**src/rtl/aes_pkg.sv**
```systemverilog
// Shared AES constants and GF(2^8) helpers for the byte-serial datapath stages.
package aes_pkg;

    localparam logic [7:0] AES_POLY    = 8'h1B;
    localparam int         STATE_BYTES = 16;
    localparam int         COL_BYTES   = 4;
    localparam int         STATE_COLS  = STATE_BYTES / COL_BYTES;

    typedef enum logic {
        IDLE,
        EMIT
    } emit_state_t;

    // Multiply by x (i.e. by 2) in GF(2^8); poly is the low byte of the field polynomial.
    function automatic logic [7:0] xtime(input logic [7:0] x, input logic [7:0] poly = AES_POLY);
        return {x[6:0], 1'b0} ^ (x[7] ? poly : 8'h00);
    endfunction

    function automatic logic [7:0] mul3(input logic [7:0] x, input logic [7:0] poly = AES_POLY);
        return xtime(x, poly) ^ x;
    endfunction

endpackage

```
**src/rtl/mixcol_column.sv**
```systemverilog
// Combinational MixColumns transform of one 4-byte column; row 0 sits in the top byte.
module mixcol_column
    import aes_pkg::*;
#(
    parameter logic [7:0] POLY = AES_POLY
) (
    input  logic [31:0] col_in,
    output logic [31:0] col_out
);

    logic [7:0] a0, a1, a2, a3;
    logic [7:0] r0, r1, r2, r3;

    assign a0 = col_in[31:24];
    assign a1 = col_in[23:16];
    assign a2 = col_in[15:8];
    assign a3 = col_in[7:0];

    always_comb begin
        r0 = xtime(a0, POLY) ^ mul3(a1, POLY) ^ a2 ^ a3;
        r1 = a0 ^ xtime(a1, POLY) ^ mul3(a2, POLY) ^ a3;
        r2 = a0 ^ a1 ^ xtime(a2, POLY) ^ mul3(a3, POLY);
        r3 = mul3(a0, POLY) ^ a1 ^ a2 ^ xtime(a3, POLY);
    end

    assign col_out = {r0, r1, r2, r3};

endmodule

```
**src/rtl/mixcolumns_serial.sv**
```systemverilog
// Byte-serial MixColumns: gathers column-major bytes into columns and streams the
// transformed (or bypassed) column back out one byte per cycle.
module mixcolumns_serial
    import aes_pkg::*;
#(
    parameter logic [7:0] POLY = AES_POLY
) (
    input  logic       clock,
    input  logic       reset,
    input  logic [7:0] inbyte,
    input  logic       enable,
    input  logic       bypass,
    output logic [7:0] outbyte,
    output logic       ready,
    output logic       last
);

    logic [1:0]  row_cnt;
    logic [1:0]  col_cnt;
    logic [1:0]  emit_k;
    logic [7:0]  collect [0:COL_BYTES-2];
    logic        bypass_lat;
    logic [7:0]  emit_buf [0:COL_BYTES-1];
    logic        col3_tag;
    logic        completion;
    logic [31:0] column;
    logic [31:0] mixed;
    logic [31:0] result;

    emit_state_t state, state_next;

    // Row 3 is never stored: it feeds the transform straight from the input port.
    assign completion = enable && (row_cnt == 2'd3);
    assign column     = {collect[0], collect[1], collect[2], inbyte};
    assign result     = bypass_lat ? column : mixed;

    mixcol_column #(
        .POLY(POLY)
    ) u_column (
        .col_in (column),
        .col_out(mixed)
    );

    always_ff @(posedge clock) begin
        if (reset) begin
            state <= IDLE;
        end else begin
            state <= state_next;
        end
    end

    always_comb begin
        state_next = state;
        case (state)
            IDLE: if (completion) state_next = EMIT;
            EMIT: if (emit_k == 2'd3 && !completion) state_next = IDLE;
            default: state_next = IDLE;
        endcase
    end

    always_ff @(posedge clock) begin
        if (reset) begin
            row_cnt    <= 2'd0;
            col_cnt    <= 2'd0;
            emit_k     <= 2'd0;
            bypass_lat <= 1'b0;
            col3_tag   <= 1'b0;
            for (int i = 0; i < COL_BYTES - 1; i++) collect[i] <= 8'h00;
            for (int i = 0; i < COL_BYTES; i++) emit_buf[i] <= 8'h00;
        end else begin
            if (enable) begin
                row_cnt <= row_cnt + 2'd1;
                case (row_cnt)
                    2'd0: begin
                        collect[0] <= inbyte;
                        bypass_lat <= bypass;
                    end
                    2'd1: collect[1] <= inbyte;
                    2'd2: collect[2] <= inbyte;
                    default: ;
                endcase
            end
            // A fresh column can only arrive as the previous one finishes, so it restarts k.
            if (completion) begin
                emit_buf[0] <= result[31:24];
                emit_buf[1] <= result[23:16];
                emit_buf[2] <= result[15:8];
                emit_buf[3] <= result[7:0];
                col3_tag    <= (col_cnt == 2'(STATE_COLS - 1));
                col_cnt     <= col_cnt + 2'd1;
                emit_k      <= 2'd0;
            end else if (state == EMIT) begin
                emit_k <= emit_k + 2'd1;
            end
        end
    end

    always_comb begin
        ready   = (state == EMIT);
        outbyte = ready ? emit_buf[emit_k] : 8'h00;
        last    = ready && (emit_k == 2'd3) && col3_tag;
    end

endmodule

```
**config.mk**
```make
export PLATFORM = ihp-sg13g2
export DESIGN_NAME = mixcolumns_serial
export DESIGN_NICKNAME = d
export VERILOG_FILES = /design/src/rtl/aes_pkg.sv /design/src/rtl/mixcol_column.sv /design/src/rtl/mixcolumns_serial.sv
export SDC_FILE = /design/constraint.sdc
export NUM_CORES = 1
export LEC_CHECK = 0
export BUFFER_PORTS_ARGS = -buffer_cell sg13g2_buf_2
export CAP_MARGIN = 40
export CORE_ASPECT_RATIO = 1.75
export CORE_MARGIN = 20
export CORE_UTILIZATION = 46
export CTS_CLUSTER_SIZE = 4
export DETAILED_ROUTE_END_ITERATION = 7
export GPL_ROUTABILITY_DRIVEN = 0
export PLACE_DENSITY = 0.67
export SETUP_SLACK_MARGIN = 0.15
export SYNTH_ARGS = -nofsm -noshare
export SYNTH_HDL_FRONTEND = slang
export SYNTH_SLANG_ARGS = --single-unit
```
**constraint.sdc**
```tcl
create_clock -name clock -period 1.6 [get_ports clock]
set_input_delay 0.16 -clock clock [delete_from_list [all_inputs] [get_ports clock]]
set_output_delay 0.16 -clock clock [all_outputs]
set_load 0.01 [all_outputs]
```
**ihp-sg13g2_excerpts/config.mk**
```make
# From ihp-sg13g2/config.mk (excerpt)
# The design's config.mk overrides what is set with ?=.
export DONT_USE_CELLS += \
sg13g2_lgcp_1 \
sg13g2_sighold \
sg13g2_slgcp_1 \
sg13g2_dfrbp_2
export IO_PLACER_V ?= Metal2
export IO_PLACER_H ?= Metal3
export MIN_ROUTING_LAYER    ?= Metal2
export MAX_ROUTING_LAYER    ?= Metal5
```
**ihp-sg13g2_excerpts/tech.lef**
```lef
# From ihp-sg13g2/lef/sg13g2_tech.lef (excerpt)
LAYER Metal2
  TYPE ROUTING ;
  DIRECTION VERTICAL ;
  PITCH 0.48 ;
  WIDTH 0.20 ;
END Metal2
LAYER Metal3
  TYPE ROUTING ;
  DIRECTION HORIZONTAL ;
  PITCH 0.42 ;
  WIDTH 0.20 ;
END Metal3
LAYER Metal4
  TYPE ROUTING ;
  DIRECTION VERTICAL ;
  PITCH 0.48 ;
  WIDTH 0.20 ;
END Metal4
LAYER Metal5
  TYPE ROUTING ;
  DIRECTION HORIZONTAL ;
  PITCH 0.42 ;
  WIDTH 0.20 ;
END Metal5
# From ihp-sg13g2/lef/sg13g2_stdcell.lef (excerpt)
SITE CoreSite
  CLASS CORE ;
  SIZE 0.48 BY 3.78 ;
END CoreSite
```
**ihp-sg13g2_excerpts/setRC.tcl**
```tcl
# From ihp-sg13g2/setRC.tcl (excerpt)
# kohm/um and pF/um, for estimates until the routed wires are extracted.
set_layer_rc -layer Metal2 -resistance 2.53519E-03 -capacitance 1.69121E-04
set_layer_rc -layer Metal3 -resistance 1.54329E-03 -capacitance 1.82832E-04
set_layer_rc -layer Metal4 -resistance 6.31424E-04 -capacitance 1.66454E-04
set_layer_rc -layer Metal5 -resistance 6.84051E-04 -capacitance 8.57431E-05
set_wire_rc -signal -resistance 2.07259E-03 -capacitance 1.73072E-04
set_wire_rc -clock -resistance 2.48603E-03 -capacitance 1.44812E-04
```
**ihp-sg13g2_excerpts/cells.lib**
```liberty
/* Parts of the Liberty data used for synthesis and timing (excerpt, values as in the source).
   Cells: for some kinds of gate, the type with the most instances after synthesis of the first run.
   Some cells of the worst setup path after layout of the first run are included. Some of that
   path's arcs have their delay table, with only the index points near the path's slews and loads.
   Of an arc's conditions, only those that set its delay on the path are kept. The other tables are
   samples, cut to their first index points. Everything else is left out. */
/* ihp-sg13g2/lib/sg13g2_stdcell_typ_1p20V_25C.lib */
library (sg13g2_stdcell_typ_1p20V_25C) {
  delay_model : table_lookup;
  capacitive_load_unit (1,pf);
  leakage_power_unit : "1pW";
  time_unit : "1ns";
  voltage_unit : "1V";
  nom_temperature : 25;
  nom_voltage : 1.2;
  operating_conditions (sg13g2_stdcell_typ_1p20V_25C) {
    process : 1;
    temperature : 25;
    voltage : 1.2;
  }
  power_lut_template (POWER_7x7ds1) {
    variable_1 : input_transition_time;
    variable_2 : total_output_net_capacitance;
  }
  lu_table_template (TIMING_DELAY_7x7ds1) {
    variable_1 : input_net_transition;
    variable_2 : total_output_net_capacitance;
  }
  power_lut_template (passive_POWER_7x1ds1) {
    variable_1 : input_transition_time;
  }
  cell (sg13g2_and2_1) {
    area : 9.072;
    pin (X) {
      direction : "output";
      function : "(A*B)";
      max_capacitance : 0.3;
      timing () {
        related_pin : "B";
        timing_sense : positive_unate;
        timing_type : combinational;
        cell_fall (TIMING_DELAY_7x7ds1) {
          index_1 ("0.0186, 0.0966");
          index_2 ("0.001, 0.0234, 0.039");
          values ( \
            "0.0614448, 0.117965, 0.153018", \
            "0.0973659, 0.155017, 0.190214" \
          );
        }
      }
    }
    pin (A) {
      direction : "input";
      capacitance : 0.00254256;
      rise_capacitance : 0.00254437;
      fall_capacitance : 0.00254074;
    }
    pin (B) {
      direction : "input";
      capacitance : 0.00253612;
      rise_capacitance : 0.0025895;
      fall_capacitance : 0.00248274;
    }
  }
  cell (sg13g2_and3_1) {
    area : 12.7008;
    pin (X) {
      direction : "output";
      function : "(A*B*C)";
      max_capacitance : 0.3;
      timing () {
        related_pin : "C";
        timing_sense : positive_unate;
        timing_type : combinational;
        cell_rise (TIMING_DELAY_7x7ds1) {
          index_1 ("0.0186, 0.0966, 0.174");
          index_2 ("0.001, 0.0234, 0.039");
          values ( \
            "0.102966, 0.178324, 0.22243", \
            "0.132, 0.208011, 0.252019", \
            "0.152779, 0.230248, 0.274508" \
          );
        }
      }
    }
    pin (A) {
      direction : "input";
      capacitance : 0.00253572;
      rise_capacitance : 0.0025286;
      fall_capacitance : 0.00254283;
    }
    pin (B) {
      direction : "input";
      capacitance : 0.00251441;
      rise_capacitance : 0.00255653;
      fall_capacitance : 0.00247229;
    }
    pin (C) {
      direction : "input";
      capacitance : 0.00252248;
      rise_capacitance : 0.00257661;
      fall_capacitance : 0.00246835;
    }
  }
  cell (sg13g2_buf_1) {
    area : 7.2576;
    pin (X) {
      direction : "output";
      function : "A";
      max_capacitance : 0.3;
      timing () {
        related_pin : "A";
        timing_sense : positive_unate;
        timing_type : combinational;
        cell_rise (TIMING_DELAY_7x7ds1) {
          index_1 ("0.0186, 0.0966, 0.174");
          index_2 ("0.001, 0.0234, 0.039");
          values ( \
            "0.0497009, 0.115315, 0.158891", \
            "0.0829743, 0.149228, 0.192875", \
            "0.103788, 0.170779, 0.214343" \
          );
        }
      }
    }
    pin (A) {
      direction : "input";
      capacitance : 0.00226339;
      rise_capacitance : 0.00229273;
      fall_capacitance : 0.00223405;
    }
  }
  cell (sg13g2_dfrbpq_1) {
    area : 48.9888;
    cell_leakage_power : 510.516;
    pin (Q) {
      direction : "output";
      function : "IQ";
      max_capacitance : 0.3;
      timing () {
        related_pin : "CLK";
        timing_sense : non_unate;
        timing_type : rising_edge;
        cell_rise (TIMING_DELAY_7x7ds1) {
          index_1 ("0.0186, 0.0966");
          index_2 ("0.001, 0.0234");
          values ( \
            "0.156312, 0.221556", \
            "0.193883, 0.259702" \
          );
        }
      }
    }
    pin (CLK) {
      direction : "input";
      capacitance : 0.00276968;
      rise_capacitance : 0.00296935;
      fall_capacitance : 0.00253673;
      internal_power () {
        rise_power (passive_POWER_7x1ds1) {
          index_1 ("0.0186, 0.0966, 0.174");
          values ( \
            "0.0110468, 0.0106605, 0.0106869" \
          );
        }
      }
    }
    pin (D) {
      direction : "input";
      capacitance : 0.00141962;
      rise_capacitance : 0.00140953;
      fall_capacitance : 0.00142972;
    }
    pin (RESET_B) {
      direction : "input";
      capacitance : 0.00508666;
      rise_capacitance : 0.00509659;
      fall_capacitance : 0.00507838;
    }
    ff (IQ,IQN) {
      clear : "RESET_B'";
      clocked_on : "CLK";
      next_state : "D";
    }
  }
  cell (sg13g2_nand2_1) {
    area : 7.2576;
    cell_leakage_power : 81.2456;
    pin (Y) {
      direction : "output";
      function : "!(A*B)";
      max_capacitance : 0.3;
    }
    pin (A) {
      direction : "input";
      capacitance : 0.00288593;
      rise_capacitance : 0.00292764;
      fall_capacitance : 0.00284422;
    }
    pin (B) {
      direction : "input";
      capacitance : 0.00297812;
      rise_capacitance : 0.00309603;
      fall_capacitance : 0.0028602;
    }
  }
  cell (sg13g2_nand4_1) {
    area : 10.8864;
    pin (Y) {
      direction : "output";
      function : "!(A*B*C*D)";
      max_capacitance : 0.3;
      timing () {
        related_pin : "D";
        timing_sense : negative_unate;
        timing_type : combinational;
        cell_fall (TIMING_DELAY_7x7ds1) {
          index_1 ("0.0966, 0.174");
          index_2 ("0.001, 0.0234, 0.039");
          values ( \
            "0.108794, 0.289985, 0.412895", \
            "0.1265, 0.313436, 0.436884" \
          );
        }
      }
    }
    pin (A) {
      direction : "input";
      capacitance : 0.00287103;
      rise_capacitance : 0.00290247;
      fall_capacitance : 0.00283958;
    }
    pin (B) {
      direction : "input";
      capacitance : 0.00301034;
      rise_capacitance : 0.00310698;
      fall_capacitance : 0.00291369;
    }
    pin (C) {
      direction : "input";
      capacitance : 0.00302907;
      rise_capacitance : 0.00313842;
      fall_capacitance : 0.00291972;
    }
    pin (D) {
      direction : "input";
      capacitance : 0.00299934;
      rise_capacitance : 0.00312127;
      fall_capacitance : 0.00287742;
    }
  }
  cell (sg13g2_o21ai_1) {
    area : 9.072;
    pin (Y) {
      direction : "output";
      function : "!((A1+A2)*B1)";
      max_capacitance : 0.3;
      timing () {
        related_pin : "B1";
        timing_sense : negative_unate;
        timing_type : combinational;
        when : "(!A1 * A2)";
        cell_rise (TIMING_DELAY_7x7ds1) {
          index_1 ("0.0186, 0.0966");
          index_2 ("0.001, 0.0234, 0.039");
          values ( \
            "0.0262113, 0.103863, 0.156151", \
            "0.049992, 0.147256, 0.200681" \
          );
        }
      }
    }
    pin (A1) {
      direction : "input";
      capacitance : 0.00337155;
      rise_capacitance : 0.00346418;
      fall_capacitance : 0.00327892;
    }
    pin (A2) {
      direction : "input";
      capacitance : 0.0033406;
      rise_capacitance : 0.00352754;
      fall_capacitance : 0.00315366;
    }
    pin (B1) {
      direction : "input";
      capacitance : 0.00320963;
      rise_capacitance : 0.00329962;
      fall_capacitance : 0.00311964;
    }
  }
  cell (sg13g2_xnor2_1) {
    area : 14.5152;
    cell_leakage_power : 194.767;
    pin (Y) {
      direction : "output";
      function : "!(A^B)";
      max_capacitance : 0.3;
      internal_power () {
        related_pin : "B";
        rise_power (POWER_7x7ds1) {
          index_1 ("0.0186, 0.0966");
          index_2 ("0.001, 0.0234");
          values ( \
            "0.00795466, 0.0079216", \
            "0.00761747, 0.00777512" \
          );
        }
      }
    }
    pin (A) {
      direction : "input";
      capacitance : 0.00562179;
      rise_capacitance : 0.00565498;
      fall_capacitance : 0.0055886;
    }
    pin (B) {
      direction : "input";
      capacitance : 0.00508831;
      rise_capacitance : 0.00510961;
      fall_capacitance : 0.00506701;
    }
  }
}
```
The excerpt's cells in the synthesized netlist of the first run
{"cell": "xnor2_1", "n": 77, "area_um2": 1117.7}
{"cell": "nand2_1", "n": 69, "area_um2": 500.8}
{"cell": "dfrbpq_1", "n": 67, "area_um2": 3282.2}
{"cell": "o21ai_1", "n": 32, "area_um2": 290.3}
{"cell": "buf_1", "n": 26, "area_um2": 188.7}
{"cell": "and2_1", "n": 17, "area_um2": 154.2}
{"cell": "nand4_1", "n": 8, "area_um2": 87.1}
{"cell": "and3_1", "n": 1, "area_um2": 12.7}
{"cell": "other types (20)", "n": 204, "area_um2": 2449.4}
{"cell": "all cells", "n": 501, "area_um2": 8083.2}

Slew, load and delay along the final worst setup path of the first run
Loads are pin plus wire capacitance. Wire resistance can move a delay away from a plain table lookup.
{"block": "layout_launch", "path_kind": "flip-flop to flip-flop", "launch_clock_arrival_ns": 0.2925}
{"cell": "dfrbpq_1", "pins": "CLK -> Q", "edge_in_out": "rise -> rise", "input_wire_delay_ns": 0.0000, "input_slew_ns": 0.0278, "load_cap_pF": 0.0227, "arc_delay_ns": 0.2236}
{"cell": "and3_1", "pins": "C -> X", "edge_in_out": "rise -> rise", "input_wire_delay_ns": 0.0003, "input_slew_ns": 0.0988, "load_cap_pF": 0.0102, "arc_delay_ns": 0.1637}
{"cell": "buf_1", "pins": "A -> X", "edge_in_out": "rise -> rise", "input_wire_delay_ns": 0.0001, "input_slew_ns": 0.0580, "load_cap_pF": 0.0383, "arc_delay_ns": 0.1736}
{"cell": "buf_1", "pins": "A -> X", "edge_in_out": "rise -> rise", "input_wire_delay_ns": 0.0004, "input_slew_ns": 0.1612, "load_cap_pF": 0.0247, "arc_delay_ns": 0.1706}
{"cell": "buf_1", "pins": "A -> X", "edge_in_out": "rise -> rise", "input_wire_delay_ns": 0.0003, "input_slew_ns": 0.1073, "load_cap_pF": 0.0219, "arc_delay_ns": 0.1477}
{"cell": "nand4_1", "pins": "D -> Y", "edge_in_out": "rise -> fall", "input_wire_delay_ns": 0.0001, "input_slew_ns": 0.0970, "load_cap_pF": 0.0035, "arc_delay_ns": 0.1291}
{"cell": "and2_1", "pins": "B -> X", "edge_in_out": "fall -> fall", "input_wire_delay_ns": 0.0000, "input_slew_ns": 0.0900, "load_cap_pF": 0.0037, "arc_delay_ns": 0.1012}
{"cell": "o21ai_1", "pins": "B1 -> Y", "edge_in_out": "fall -> rise", "input_wire_delay_ns": 0.0000, "input_slew_ns": 0.0243, "load_cap_pF": 0.0033, "arc_delay_ns": 0.0361}
{"block": "layout_path_end", "t_arrival_ns": 1.4395, "required_ns": 1.7589, "path_slack_ns": 0.3194}

==> results.json, run 1 <==
{
  "power_frac_seq": 0.479,
  "grt_setup_unrepaired": "false",
  "h-tree-depth": 4,
  "cts_root_buf": "buf_8",
  "cts_resized": 1,
  "syn_to_final_growth_pct": 14.7,
  "antenna_cells": 0,
  "yosys.area.top_type": "dfrbpq_1",
  "crit_fanout": 8,
  "dr.pass1.iters": 4,
  "routed_wl_um": 14300,
  "p_int_uw": 4030,
  "antenna_found_initial": 0,
  "cp-start-kind": "flip-flop",
  "finalNonFillerCells": 594,
  "hold_path.class": "in2reg",
  "clock-skew-final_ns": 0.00761,
  "drv_cap": 0,
  "insertion_delay_ns": 0.30,
  "yosys_register_bits": 67,
  "rr_startpoint": "row_cnt[0]",
  "cts_tree": "built",
  "die_h_um": 215,
  "comb_power_share": 0.085,
  "drc_errors": 0,
  "ys.flop_type": "dfrbpq_1",
  "syn-instance-count": 501,
  "switchingPower_uw": 882,
  "ys_types": 28,
  "grt_max_degree": 17,
  "via_count": 3442,
  "crit_arrival_ns": 1.44,
  "fin_setup_tns_ns": 0,
  "ant_nets": 0,
  "final_nets": 595,
  "cts_buffer_depth": 2,
  "hp-start": "bypass",
  "setup-violations-final": 0,
  "synthTopCellsByArea": "dfrbpq_1, xnor2_1, nand2_1, a21oi_1, xor2_1",
  "overflow": 0,
  "status": "finished with violations",
  "violations": "max-fanout violations",
  "nFillCells": 956,
  "cellPowerDensity_nw_per_um2": 529,
  "avgSynthCellArea_um2": 16.1,
  "switching_share": 0.180,
  "portBuffers": 21,
  "grt_pass1_wl_um": 22600,
  "post_drt_via_cell_ratio": 5.79,
  "num_rows": 45,
  "die_w_um": 140,
  "synth.top_cells.by_count": "xnor2_1, nand2_1, dfrbpq_1",
  "yosysMostFrequentCell": "xnor2_1",
  "maxSlewHeadroom": 0.837,
  "io_pins": 22,
  "track_usage": 0.0686,
  "drv_fanout": 1,
  "first_iter_violations": 207,
  "irDropWorstVdd_uv": 10300,
  "synth_area_um2": 8080,
  "period_share": 0.800,
  "yosysWarningCount": 1,
  "final_layout_size_suffix_gt1_frac": 0.0774,
  "fmax_mhz": 781,
  "leakage_uw": 0.526,
  "timing.critical_path.from": "row_cnt[0]",
  "required_ns": 1.76,
  "synth-seq-area-share": 0.406,
  "core_area_um2": 17000,
  "dp_hpwl_um": 11400,
  "finalMaxSlewViolations": 0,
  "postCtsSetupBuffers": 0,
  "crit_path_end_kind": "flip-flop",
  "cts_inserted_buffers": 17,
  "worst_pin_slew_ns": 0.410,
  "dieArea_um2": 30200,
  "wl_per_cell_um": 24.1,
  "path_clk_slew_ns": 0.03,
  "dp.cells": 564,
  "synth_top_area_frac": 0.406,
  "seqCellArea_um2": 3280,
  "grt_pass1_vias": 3507,
  "well_tap_count": 0,
  "power_frac_clock": 0.436,
  "critical_path_class": "reg2reg",
  "cts.sinks": 67,
  "fin_crit_ns": 1.28,
  "hold_viol_final": 0,
  "multiInputGateArea_um2": 4190,
  "fin_hold_ws_ns": 0.0390,
  "initial_utilization": 0.476,
  "ctsHoldBuffers": 0
}
## routing by layer
| layer | vias up | wire, um | GRT usage |
|---|---|---|---|
| Metal5 | - | 0 | 0 |
| Metal4 | 0 | 324 | 0 |
| Metal3 | 56 | 5470 | 0.0919 |
| Metal2 | 1572 | 8530 | 0.196 |
| Metal1 | 1814 | - | - |
## path summary, 6_finish.rpt
kind | end | slack (ns) | cells after the start
worst max-delay path | emit_buf[3][6] | 0.32 | 7
worst min-delay path | bypass_lat | 0.04 | 3
worst max register to register | emit_buf[3][6] | 0.32 | 7
worst min register to register | col3_tag | 0.31 | 2
## final cells by class
class,instances,area share
tie cells,67,0.0524
clock buffers,17,0.0808
flip-flops and latches,67,0.354
multi-input cells,369,0.451
repair buffers,60,0.0532
inverters,1,0.000587
clock inverters,13,0.00763
## registers in the layout, summed over array words and instances, names as in the netlist, named ones only
register	cells
emit_buf	32
ready	1
row_cnt	2
col3_tag	1
bypass_lat	1
emit_k	2
col_cnt	2
collect	24
## kinds of logic (layout without fill, tap and decap cells)
| kind of cell | Yosys count | after routing | synth area share |
|---|---|---|---|
| simple gates | 150 | 150 | 0.156 |
| xor+xnor | 102 | 102 | 0.183 |
| compound gates | 97 | 97 | 0.114 |
| flops | 67 | 67 | 0.406 |
| buf+inv | 64 | 91 | 0.0752 |
| mux | 20 | 20 | 0.0646 |
| other cells | 1 | 67 | 0.000898 |
## cell usage in the layout, fill, tap and decap left out, types with 3 or more instances in the layout
cell type	netlist	layout
inv_1	1	14
a21o_1	12	12
mux4_1	8	8
nand3_1	22	22
or2_1	8	8
xor2_1	25	25
nand4_1	8	8
a21oi_1	53	53
tiehi	1	67
dfrbpq_1	67	66
nor3_1	3	3
o21ai_1	32	32
nor2_1	4	4
buf_1	26	34
mux2_1	12	12
nand2b_1	13	13
buf_16	0	16
nand2_1	69	69
and2_1	17	17
xnor2_1	77	77
buf_2	31	24
## critical path, stage by stage, from the launching register on
cell and delay [ns]:
dfrbpq_1 0.22, and3_1 0.16, buf_1 0.17, buf_1 0.17
buf_1 0.15, nand4_1 0.13, and2_1 0.10, o21ai_1 0.04
## metrics by stage
stage | utilization | cell area [um^2] | total power, uW | worst slack [ns]
3_3_place_gp | 0.498 | 8450 | 2780 | 0.368
4_1_cts | 0.546 | 9280 | 4940 | 0.317
3_5_place_dp | 0.498 | 8450 | 2780 | 0.340
5_1_grt | 0.546 | 9280 | 5070 | 0.253
6_report | 0.546 | 9280 | 4910 | 0.319
2_1_floorplan | - | 8560 | 2720 | 0.676
## power by group through the flow
stage          clock network (uW)  logic, uW  registers, uW
2_1_floorplan                   0        375           2340
3_3_place_gp                    0        406           2370
3_5_place_dp                    0        412           2370
4_1_cts                      2180        413           2350
5_1_grt                      2250        459           2350
6_report                     2140        418           2350
Power figures use the tool's default switching activity.
==> run 2: changes to the inputs <==
- PLACE_DENSITY: 0.67 -> 0.69
- clock period: 1.6 -> 1.09 ns (I/O delays scaled with it)
==> run 2 against run 1 <==
Compared with the run above: critical path type is now reg2out; register-to-register slack worse by 0.22 ns; critical endpoint is now outbyte[2]; the flow finishes with violations (max-fanout violations, negative setup slack); sequential cell count unchanged; clock skew about the same; final area up 11%; sequential power up 46%; die area unchanged; largest power group unchanged.
==> results.json, run 2 (synthesis results as in run 1) <==
{
  "dieArea_um2": 30200,
  "drv_fanout": 1,
  "regMostFlops": "emit_buf",
  "h-tree-depth": 4,
  "path_buf_inv": 2,
  "cts_root_buf": "buf_8",
  "die_h_um": 215,
  "insertion_delay_ns": 0.30,
  "io_pins": 22,
  "grt_max_degree": 17,
  "final_layout_size_suffix_gt1_frac": 0.167,
  "fin_hold_ws_ns": 0.0557,
  "drc_errors": 0,
  "setup_slack_ns": -0.00988,
  "worst_pin_slew_ns": 0.187,
  "largest_reg_flops": 32,
  "final_util": 0.604,
  "grt_pass1_vias": 3692,
  "ff2ff_setup_slack_ns": 0.10,
  "crit_path_end_kind": "primary output",
  "cellPowerDensity_nw_per_um2": 713,
  "leakage_uw": 0.484,
  "violations": "max-fanout violations, negative setup slack",
  "grt_setup_unrepaired": "true",
  "routed_wl_um": 15700,
  "dr.pass1.iters": 4,
  "dp.cells": 597,
  "finalNonFillerCells": 670,
  "dp_hpwl_um": 11800,
  "well_tap_count": 0,
  "rr_startpoint": "row_cnt[0]",
  "overflow": 0,
  "path_clk_slew_ns": 0.03,
  "fin_crit_ns": 1.10,
  "track_usage": 0.0739,
  "cts.sinks": 67,
  "hp-start": "enable",
  "status": "finished with violations",
  "wl_per_cell_um": 23.4,
  "crit_chain": "buf_16 -> mux4_1 -> and2_1 -> buf_2",
  "cp-start-kind": "flip-flop",
  "post_drt_via_cell_ratio": 5.72,
  "cts_inserted_buffers": 17,
  "first_iter_violations": 233,
  "largestRegisters": "emit_buf (32), collect (24)",
  "nFillCells": 907,
  "maxSlewHeadroom": 0.926,
  "antenna_found_initial": 0,
  "drv_cap": 0,
  "required_ns": 0.98,
  "num_rows": 45,
  "via_count": 3832,
  "most-common-layout-cells": "xnor2_1, nand2_1, tiehi, buf_1, dfrbpq_1",
  "period_share": 1.01,
  "critical_path_class": "reg2out",
  "ant_nets": 0,
  "cp_slowest_cell": "mux4_1",
  "grt_pass1_wl_um": 24500,
  "hold_viol_final": 0,
  "antenna_cells": 0,
  "finalMaxSlewViolations": 0,
  "path_delay_family": "multiplexers",
  "fmax_mhz": 909,
  "initial_utilization": 0.476,
  "mostFrequentLayoutCell": "xnor2_1",
  "core_area_um2": 17000,
  "clock-skew-final_ns": 0.00808,
  "irDropWorstVdd_uv": 12500,
  "cts_tree": "built",
  "cts_buffer_depth": 2,
  "setup-violations-final": 2,
  "crit_arrival_ns": 0.99,
  "final_nets": 671,
  "die_w_um": 140,
  "slowest_delay_ns": 0.24,
  "hold_path.class": "in2reg",
  "crit_fanout": 8,
  "portBuffers": 21,
  "syn_to_final_growth_pct": 26.8
}
[run 2: timing repair]
item	CTS	global route
resized for setup	20	47
endpoints found under the hold margin	0	1
setup buffers	15	27
endpoints found under the setup margin	42	52
hold buffers	0	1
pin swaps	17	49
[run 2: layer usage]
metal,vias to the layer above,global-route usage,routed length [um]
Metal5,-,0,0
Metal4,0,0.00393,899
Metal3,111,0.0954,5650
Metal2,1754,0.213,9140
Metal1,1967,-,-
[run 2: cell type report]
class / instances / area [um^2] / area share
Multi-Input combinational cell: 369 / 4210 / 0.411
Timing Repair Buffer: 136 / 1410 / 0.137
Clock inverter: 13 / 70.8 / 0.00690
Tie cell: 67 / 486 / 0.0474
Inverter: 1 / 5.44 / 0.000531
Sequential cell: 67 / 3310 / 0.323
Clock buffer: 17 / 749 / 0.0731
[run 2: path summary, 6_finish.rpt]
check | to | depth (start not counted)
max reg2reg | emit_buf[1][1] | 5
max | outbyte[2] | 4
min | row_cnt[0] | 3
min reg2reg | col3_tag | 2
[run 2: per-stage QoR]
| stage | setup TNS, ns | area, um^2 | setup WS, ns | total power, uW |
|---|---|---|---|---|
| floorplan | 0 | 8560 | 0.166 | 3990 |
| detailed placement | 0 | 8750 | 0.0802 | 4110 |
| global route | -0.246 | 10200 | -0.0688 | 7540 |
| finish | -0.0116 | 10200 | -0.00988 | 7310 |
| CTS | -0.0533 | 9800 | -0.0359 | 7300 |
| global placement | 0 | 8750 | 0.0822 | 4100 |
[run 2: report_power, final]
group / internal [uW] / total (uW) / switching (uW)
clock network: 2230 / 3140 / 911
registers: 3410 / 3440 / 33.9
logic: 350 / 730 / 380
total: 5990 / 7310 / 1330
[run 2: tightest hold or removal path, stage by stage]
cell,delay (ns)
buf_2,0.08
nand2b_1,0.06
a21oi_1,0.06
==> run 3: changes to the inputs <==
- REMOVE_ABC_BUFFERS: not set -> 1
==> run 3 against run 2 <==
Compared with the run above: the run still ends with max-fanout violations, negative setup slack unresolved; critical path depth did not move; critical endpoint is now outbyte[3]; die area did not move; clock power barely moved; worst setup slack improved by 0.0036 ns; sequential cell count is the same; non-clock buffer count fell by 1; global-route usage hardly changed; critical path type unchanged; final cell count shrank 0.15%; sequential power is essentially flat.
==> results.json, run 3 (synthesis results as in run 1) <==
{
  "io_pins": 22,
  "maxSlewHeadroom": 0.901,
  "irDropWorstVdd_uv": 12800,
  "drc_errors": 0,
  "wl_metal4_um": 1290,
  "violations": "max-fanout violations, negative setup slack",
  "finalMaxSlewViolations": 0,
  "cellPowerDensity_nw_per_um2": 715,
  "cts_buffer_depth": 2,
  "portBuffers": 21,
  "via_count": 3810,
  "cp-start-kind": "flip-flop",
  "antenna_found_initial": 0,
  "grt_pass1_vias": 3747,
  "grt_setup_unrepaired": "true",
  "rr_startpoint": "row_cnt[1]",
  "crit_arrival_ns": 0.99,
  "wl_metal2_um": 9010,
  "status": "finished with violations",
  "num_rows": 45,
  "regMostFlops": "emit_buf",
  "final_layout_size_suffix_gt1_frac": 0.182,
  "path_clk_slew_ns": 0.03,
  "die_h_um": 215,
  "setup_slack_ns": -0.00624,
  "worst_pin_slew_ns": 0.248,
  "largest_reg_flops": 32,
  "die_w_um": 140,
  "routed-wl-metal3_um": 5400,
  "hold_viol_final": 0,
  "clock-skew-final_ns": 0.00434,
  "dp_hpwl_um": 11800,
  "fin_crit_ns": 1.10,
  "core_area_um2": 17000,
  "largestRegisters": "emit_buf (32), collect (24)",
  "dr.max_layer_used": "Metal4",
  "insertion_delay_ns": 0.30,
  "critical_path_class": "reg2out",
  "grt_max_degree": 17,
  "leakage_uw": 0.494,
  "cts.sinks": 67,
  "wl_per_cell_um": 23.5,
  "initial_utilization": 0.476,
  "required_ns": 0.98,
  "drv_cap": 0,
  "track_usage": 0.0737,
  "hold_path.class": "in2reg",
  "well_tap_count": 0,
  "dieArea_um2": 30200,
  "ant_nets": 0,
  "dp.cells": 598,
  "cts_root_buf": "buf_8",
  "antenna_cells": 0,
  "period_share": 1.01,
  "post_drt_via_cell_ratio": 5.70,
  "cts_tree": "built",
  "grt_pass1_wl_um": 24400,
  "final_util": 0.604,
  "finalPower_uw": 7330,
  "h-tree-depth": 4,
  "final_nets": 670,
  "hp-start": "inbyte[3]",
  "crit_path_end_kind": "primary output",
  "overflow": 0,
  "mostFrequentLayoutCell": "xnor2_1",
  "cts_inserted_buffers": 17,
  "routed_wl_um": 15700,
  "most-common-layout-cells": "xnor2_1, nand2_1, tiehi",
  "first_iter_violations": 211,
  "fmax_mhz": 912,
  "finalNonFillerCells": 669,
  "syn_to_final_growth_pct": 26.9,
  "setup-violations-final": 1,
  "drv_fanout": 1,
  "crit_fanout": 8,
  "dr.pass1.iters": 4
}
run 3: through the flow:
stage / setup TNS, ns / worst slack, ns / cell area, um^2 / hold slack, ns
after floorplan: -13.96 / -0.594 / 7960 / 0.162
after global placement: 0 / 0.0662 / 8770 / 0.283
after detailed placement: 0 / 0.0404 / 8770 / 0.292
after CTS: -0.0698 / -0.0301 / 9980 / 0.0437
after global routing: -0.314 / -0.0622 / 10300 / 0.0427
final: -0.00624 / -0.00624 / 10300 / 0.0559
run 3: path summary, 6_finish.rpt:
check                                      end  slack, ns  depth (start not counted)
worst min-delay path            collect[0][11]       0.06                          3
worst max register to register  emit_buf[3][4]       0.09                          6
worst min register to register        col3_tag       0.30                          2
worst max-delay path                outbyte[3]     -0.006                          4
run 3: per-layer routing:
metal / GRT usage / vias to the layer above
Metal4: 0.00612 / 0
Metal2: 0.215 / 1710
Metal1: - / 1965
Metal3: 0.0914 / 135
Metal5: 0 / -
run 3: layout make-up:
| type | instances | area (um^2) |
|---|---|---|
| timing repair buffer | 135 | 1390 |
| multi-input combinational | 369 | 4240 |
| fill | 857 | 6720 |
| sequential | 67 | 3310 |
| inverter | 1 | 5.44 |
| clock inverter | 13 | 70.8 |
| clock buffer | 17 | 749 |
| tie | 67 | 486 |
run 3: what timing repair did:
action / 4_1_cts / 5_1_grt
pin swaps: 30 / 31
hold endpoints to repair: 4 / 0
hold buffers: 2 / 0
endpoints found under the setup margin: 57 / 64
resized for setup: 35 / 36
gates cloned: 0 / 0
setup buffers: 22 / 17
run 3: power by group:
group,internal [uW],switching (uW)
Combinational,362,387
Clock,2230,917
Sequential,3400,32.7
run 3: worst max-delay path: stages, from the launching register on:
cell and delay (ns):
dfrbpq_2 0.20, buf_16 0.09, mux4_1 0.23, and2_1 0.08, buf_2 0.08
